$ cat src/rtl/ir_fetch.sv
// ---------------------------------------------------------------------------
// ir_fetch
//
// Multicycle instruction-fetch stage. A one-cycle fetch_start pulse, when the
// block is idle, launches a read of one 16-bit big-endian instruction as two
// bytes from a byte-wide memory over a req/ack handshake. The high byte is
// parked in an internal buffer. The instruction register is only written
// when the low byte arrives, so downstream logic never sees a half-loaded
// word.
//
// Ports:
//   clk          rising-edge clock
//   reset_n      synchronous reset, active-low
//   fetch_start  one-cycle fetch request, honoured only while idle
//   pc           instruction byte address, sampled when a fetch is accepted
//   mem_req      registered memory read request
//   mem_addr     registered byte address, stable while mem_req is high
//   mem_ack      memory presents valid mem_rdata this cycle
//   mem_rdata    read byte
//   ir           instruction register
//   opcode       ir[15:12]
//   rd           ir[11:8]
//   rs           ir[7:4]
//   imm          ir[7:0], feeds the immediate zero-extender
//   busy         high whenever a fetch is in progress
//   ir_valid     high once any fetch has completed since reset
//   done         one-cycle pulse in the cycle after ir is loaded
//   fetch_err    one-cycle pulse when a fetch is abandoned on timeout
//
// Build option:
//   IR_FETCH_TIMEOUT_EN  when defined, a 4-bit wait counter aborts a fetch
//                        after 15 consecutive cycles without mem_ack. When
//                        undefined the block waits forever for mem_ack and
//                        fetch_err is tied low.
// ---------------------------------------------------------------------------
module ir_fetch #(
    parameter int ADDR_W = 16
) (
    input  logic              clk,
    input  logic              reset_n,
    input  logic              fetch_start,
    input  logic [ADDR_W-1:0] pc,
    output logic              mem_req,
    output logic [ADDR_W-1:0] mem_addr,
    input  logic              mem_ack,
    input  logic [7:0]        mem_rdata,
    output logic [15:0]       ir,
    output logic [3:0]        opcode,
    output logic [3:0]        rd,
    output logic [3:0]        rs,
    output logic [7:0]        imm,
    output logic              busy,
    output logic              ir_valid,
    output logic              done,
    output logic              fetch_err
);

    typedef enum logic [1:0] {
        IDLE     = 2'd0,
        FETCH_HI = 2'd1,
        FETCH_LO = 2'd2
    } state_t;

    // Increment used to step from the high-byte address to the low-byte
    // address; the add is ADDR_W bits wide so the top address wraps to 0.
    localparam logic [ADDR_W-1:0] ADDR_ONE = {{(ADDR_W-1){1'b0}}, 1'b1};

    state_t     state;
    logic [7:0] hi_buf;
    logic       done_pend;

`ifdef IR_FETCH_TIMEOUT_EN
    // The counter holds the number of ack-less cycles seen so far for the
    // current request. When it already holds 14 and another cycle passes
    // without ack, it has reached 15 and the fetch is abandoned at that edge.
    localparam logic [3:0] WAIT_LAST = 4'd14;
    logic [3:0] wait_cnt;
`endif

    // Field decode is pure wiring from the instruction register, so the
    // fields change exactly when ir does and never in between.
    assign opcode = ir[15:12];
    assign rd     = ir[11:8];
    assign rs     = ir[7:4];
    assign imm    = ir[7:0];

    // Fetch sequencer. All outputs are registered here so that mem_req and
    // mem_addr never glitch. done is delayed one cycle behind the ir load
    // through done_pend, which places the pulse in the cycle after ir changes.
    // mem_addr doubles as the latched fetch address: it holds pc throughout
    // FETCH_HI, so pc + 1 for the low byte is derived from it.
    always_ff @(posedge clk) begin
        if (!reset_n) begin
            state     <= IDLE;
            mem_req   <= 1'b0;
            mem_addr  <= '0;
            hi_buf    <= 8'h00;
            ir        <= 16'h0000;
            busy      <= 1'b0;
            ir_valid  <= 1'b0;
            done_pend <= 1'b0;
            done      <= 1'b0;
`ifdef IR_FETCH_TIMEOUT_EN
            fetch_err <= 1'b0;
            wait_cnt  <= 4'd0;
`endif
        end else begin
            done      <= done_pend;
            done_pend <= 1'b0;
`ifdef IR_FETCH_TIMEOUT_EN
            fetch_err <= 1'b0;
`endif
            case (state)
                IDLE: begin
                    // mem_ack is ignored here; a stray ack cannot disturb ir.
                    if (fetch_start) begin
                        mem_addr <= pc;
                        mem_req  <= 1'b1;
                        busy     <= 1'b1;
                        state    <= FETCH_HI;
`ifdef IR_FETCH_TIMEOUT_EN
                        wait_cnt <= 4'd0;
`endif
                    end
                end

                FETCH_HI: begin
                    if (mem_ack) begin
                        // Big-endian: the byte at pc is the upper half.
                        hi_buf   <= mem_rdata;
                        mem_addr <= mem_addr + ADDR_ONE;
                        state    <= FETCH_LO;
`ifdef IR_FETCH_TIMEOUT_EN
                        wait_cnt <= 4'd0;
`endif
                    end else begin
`ifdef IR_FETCH_TIMEOUT_EN
                        if (wait_cnt == WAIT_LAST) begin
                            mem_req   <= 1'b0;
                            busy      <= 1'b0;
                            fetch_err <= 1'b1;
                            wait_cnt  <= 4'd0;
                            state     <= IDLE;
                        end else begin
                            wait_cnt <= wait_cnt + 4'd1;
                        end
`endif
                    end
                end

                FETCH_LO: begin
                    if (mem_ack) begin
                        // Both halves land in ir at one edge.
                        ir        <= {hi_buf, mem_rdata};
                        mem_req   <= 1'b0;
                        busy      <= 1'b0;
                        ir_valid  <= 1'b1;
                        done_pend <= 1'b1;
                        state     <= IDLE;
                    end else begin
`ifdef IR_FETCH_TIMEOUT_EN
                        // An abort leaves ir, ir_valid and done untouched.
                        if (wait_cnt == WAIT_LAST) begin
                            mem_req   <= 1'b0;
                            busy      <= 1'b0;
                            fetch_err <= 1'b1;
                            wait_cnt  <= 4'd0;
                            state     <= IDLE;
                        end else begin
                            wait_cnt <= wait_cnt + 4'd1;
                        end
`endif
                    end
                end

                default: begin
                    // Unused encoding: fall back to a clean idle.
                    mem_req <= 1'b0;
                    busy    <= 1'b0;
                    state   <= IDLE;
                end
            endcase
        end
    end

`ifndef IR_FETCH_TIMEOUT_EN
    // Without the timeout the block waits forever, so no error can occur.
    assign fetch_err = 1'b0;
`endif

endmodule
$ cat config.mk
export PLATFORM = asap7
export DESIGN_NAME = ir_fetch
export DESIGN_NICKNAME = d
export VERILOG_FILES = /design/src/rtl/ir_fetch.sv
export SDC_FILE = /design/constraint.sdc
export NUM_CORES = 1
export LEC_CHECK = 0
export ABC_AREA = 1
export BUFFER_PORTS_ARGS = -buffer_cell BUFx2_ASAP7_75t_R
export CAP_MARGIN = 20
export CORE_MARGIN = 2
export CORE_UTILIZATION = 40
export CORNER = TC
export CTS_BUF_LIST = BUFx4_ASAP7_75t_R BUFx8_ASAP7_75t_R
export DETAILED_ROUTE_END_ITERATION = 7
export GPL_ROUTABILITY_DRIVEN = 0
export PLACE_DENSITY = 0.68
export SYNTH_ARGS = -nofsm -noshare
export SYNTH_HDL_FRONTEND = slang
export SYNTH_SLANG_ARGS = --single-unit
$ cat constraint.sdc
# times in ps, capacitances in fF
create_clock -name clk -period 270 [get_ports clk]
set_clock_uncertainty 5 [all_clocks]
set_input_delay 13.5 -clock clk [delete_from_list [all_inputs] [get_ports clk]]
set_output_delay 13.5 -clock clk [all_outputs]
set_load 0.5 [all_outputs]
* After elaboration in Yosys (flattened, before gate mapping)
Cells that the tools add are included. Widths: inputs -> output; s select.
Storage, ports and cells: flip-flop bits (word level) 46, output and inout port bits 57, bits of input ports 28, word-level logic and storage cells 34
Operators by class: add/sub/neg operators 1, bitwise operators 1, multiplexer cells 11, equality and inequality tests 5, reduce and logical (&&, ||, !) cells 8
Operators by type and width (count):
- $mux 16 | 2
- $pmux 16 s2 | 1
- $add 16x1->16 const B | 1
- $reduce_and 3->1 | 3
- $mux 2 | 3
- $ne 2x2->1 const B | 3
- $pmux 2 s3 | 1
- $reduce_and 2->1 | 3
- $mux 1 | 3
- $pmux 1 s3 | 1
- $eq 2x1->1 const B | 1
- $eq 2x2->1 const B | 1
- $logic_not 2->1 | 1
- $reduce_bool 2->1 | 1
- $not 1->1 | 1

* Longest topological paths before layout
word-level depth 3, depth in mapped cells 8, depth with buffers taken out 8

* Worst setup path before layout
Ideal clock, no wire load.
path kind reg-to-reg, start point register state[0], end point register mem_addr[4], slack 2.3 ps, stages on the path, launching flop included 8, library setup time 20.3 ps, path buffers 0, arrival time 242.4 ps, clock period less this slack 267.7 ps, required time 244.7 ps, cell sequence DFFHQNx1 > INVx4 > OR3x2 > NAND2x2 > INVx5 > AO21x1 > AND2x4 > NOR2x2
On the way: cells in the longest elaborated chain, start to end 3, elaborated cells between the ends (all ways) 7, classes of those cells eq/ne (3); mux (1); reduce/logical (3)
Ends and longest elaborated chain:
- start, declared | line 68 | state_t state;
- start signal, assigned | line 94 | state <= IDLE;
- start signal, assigned | line 120 | state <= FETCH_HI;
- start signal, assigned | line 132 | state <= FETCH_LO;
- $eq 2x1->1 / $logic_not 2->1 (equally long branches) | line 113 | case (state)
- $ne 2x2->1 (no line) / $reduce_bool 2->1 (equally long branches)
- $reduce_and 3->1 (no line)
- end signal, assigned | line 117 | mem_addr <= pc;
- end signal, assigned | line 131 | mem_addr <= mem_addr + ADDR_ONE;
- end, declared | line 44 | output logic [ADDR_W-1:0] mem_addr,
Several ways; a longest one is shown, not always the timed one. A chain may end at the register's enable or synchronous reset.

* Final worst setup path
start point register state[0], end point register mem_addr[6]
The elaborated chain is that of the path after synthesis.

==> impl_metrics.env <==
export IMPL_cts_buffers=5
export IMPL_slew_headroom_pct=49.9
export IMPL_final_common_cell="BUFx2"
export IMPL_clock_latency_ps=58
export IMPL_layout_common_cells="BUFx2, DFFHQNx1, INVx1"
export IMPL_fmax_ghz=3.83
export IMPL_grt_ovfl_total=0
export IMPL_path_clk_slew_ps=28
export IMPL_drive_above_1_share_pct=48.2
export IMPL_h_tree_depth=2
export IMPL_ios=85
export IMPL_leakage_nw=42.9
export IMPL_syn2layout_area_growth_pct=28.1
export IMPL_period_share_pct=96.6
export IMPL_async_flop_share_pct=0
export IMPL_cts_sinks=46
export IMPL_ys_types=29
export IMPL_endpoint_kind="flip-flop"
export IMPL_drv_slew=0
export IMPL_dp_slack_ps=1.21
export IMPL_final_nets=446
export IMPL_wl_m4_um=74
export IMPL_io_buffers=83
export IMPL_worst_pin_slew_ps=160
export IMPL_dr_pass1_iters=4
export IMPL_combPwrFrac_pct=25.4
export IMPL_synth_main_ff_cell="DFFHQNx1"
export IMPL_routedWlPerCell_um=1.66
export IMPL_syn_nets=342
export IMPL_synth_cells=314
export IMPL_die_x_um=13.6
export IMPL_grt_start_max_net_pins=29
export IMPL_min_period_ps=261
export IMPL_yosysTopAreaCell="DFFHQNx1"
export IMPL_vias=2791
export IMPL_via_per_inst=5.71
export IMPL_drt_iter0_drc=76
export IMPL_hold_path_class="in -> reg"
export IMPL_final_hold_violation_count=0
export IMPL_grt_pass1_wl_um=1300
export IMPL_seqPwrFrac_pct=50.0
export IMPL_synth_top_area_share_pct=36.2
export IMPL_ys_seq_area_share_pct=36.2
export IMPL_synth_seq_cells=46
export IMPL_grt_setup_unrepaired="no"
export IMPL_avgSynthCellArea_um2=0.118
export IMPL_whs_ps=2.02
export IMPL_die_area_um2=185
export IMPL_cp_max_fo=11
export IMPL_die_height_um=13.6
export IMPL_yosysWarnings=1
export IMPL_wl_m3_um=365
export IMPL_antenna_cells=0
export IMPL_ctsLongestPathBuffers=2
export IMPL_pwr_share_clk_pct=24.6
export IMPL_netSwitchingFraction_pct=31.2
export IMPL_grtUsageTotal_pct=5.40
export IMPL_cts_tree="built"
export IMPL_drt_wl_total_um=811
export IMPL_drcViolationCount=0
export IMPL_p_sw_mw=0.144
export IMPL_finalSetupTns_ps=0
export IMPL_wl_m2_um=326
export IMPL_netlist_top_cells_area="DFFHQNx1, NAND2x1, AOI21x1"
export IMPL_hpwl_um=645
export IMPL_ir_drop_mv=2.61
export IMPL_status="finished clean"
export IMPL_cp_start_kind="flip-flop"
export IMPL_ctsRootBufferMaster="BUFx4"
export IMPL_power_density_nw_per_um2=9760
export IMPL_internal_power_mw=0.318
export IMPL_required_ps=310
export IMPL_grt_pass1_vias=2699
export IMPL_core_region_area_um2=90.3
export IMPL_finalSetupViolCount=0
export IMPL_cap_violations=0
export IMPL_placementRows=35
export IMPL_fin_ws_ps=9.21
export IMPL_path_class="reg -> reg"
export IMPL_syn_area_um2=37.0
export IMPL_drtAntennaViolNets=0
export IMPL_cp_arrival_ps=301
export IMPL_start_util_pct=41.0
-- power by group through the flow --
stage	combinational (mW)	clock, mW	sequential [mW]
CTS	0.118	0.116	0.232
global placement	0.109	0	0.240
detailed placement	0.110	0	0.240
global route	0.125	0.121	0.232
finish	0.117	0.114	0.232
floorplan	0.0805	0	0.239
-- sequential cells by signal, indices dropped and copies added (netlist names) --
signal,count
busy,1
done,1
done_pend,1
hi_buf,8
ir,16
ir_valid,1
mem_addr,16
state,2
-- synthesized netlist by cell type, drive strengths merged (2+ instances only) --
library cell  instances
OR4                   5
NOR2                 26
BUF                  34
AND2                 14
AND3                  4
NOR3                  2
OA21                 16
AO21                 14
OAI21                13
AOI21                21
OA211                21
DFFHQN               46
INV                  48
NAND2                45
-- area by class of cell --
cell class	count	area [um2]
fill	511	42.9
multi-input combinational	185	18.7
sequential	46	13.4
timing repair buffer	131	9.93
inverter	48	2.25
tap	70	2.04
clock buffer	5	0.510
clock inverter	3	0.496
tie	1	0.0437
-- logic make-up (layout without fill, tap and decap cells) --
group           Yosys count  in the layout  synth area share, %
compound gates           86             86                 25.5
buf+inv                  82            187                 13.1
flops                    46             46                 36.2
other cells               1              1                0.118
simple gates             99             99                 25.0
-- path summary, 6_finish.rpt --
check,start,end,slack (ps),depth (start not counted)
max,state[0]$_SDFFE_PN0P_,mem_addr[6]$_SDFFE_PN0P_,9,7
min,mem_ack,state[0]$_SDFFE_PN0P_,2,4
min reg2reg,done_pend$_SDFF_PN0_,done$_SDFF_PN0_,44,1
max reg2reg,state[0]$_SDFFE_PN0P_,mem_addr[6]$_SDFFE_PN0P_,9,7
-- timing repair --
item | CTS | global route
gates cloned | 0 | 0
setup endpoints to repair | 1 | 1
hold buffers | 34 | 0
hold endpoints to repair | 27 | 0
setup buffers | 0 | 1
gates resized for setup | 1 | 0
-- critical path, cell delays in order (launching register included) --
cell	delay (ps)
DFFHQNx2	77
INVx4	15
OR3x2	45
NAND2x2	23
BUFx6f	27
OAI21x1	16
AND2x2	23
AOI211x1	15
-- metal layers --
metal / up-vias / part of all wire (%) / track usage (%)
M1: 1192 / - / -
M2: 1406 / 40 / 11.9
M3: 146 / 45 / 10.3
M4: 47 / 9.1 / 2.16
M5: 0 / 5.5 / 2.00
M6: 0 / 0 / 0
M7: - / 0 / 0
-- stage by stage --
stage / total power, mW / util, % / cell area [um2] / std cells
4_1_cts: 0.466 / 52.4 / 47.3 / 488
6_report: 0.463 / 52.5 / 47.4 / 489
3_5_place_dp: 0.350 / 48.5 / 43.8 / 446
2_1_floorplan: 0.320 / - / 37.0 / 314
3_3_place_gp: 0.349 / 48.5 / 43.8 / 446
5_1_grt: 0.479 / 52.5 / 47.4 / 489
Power figures use the tool's default switching activity.
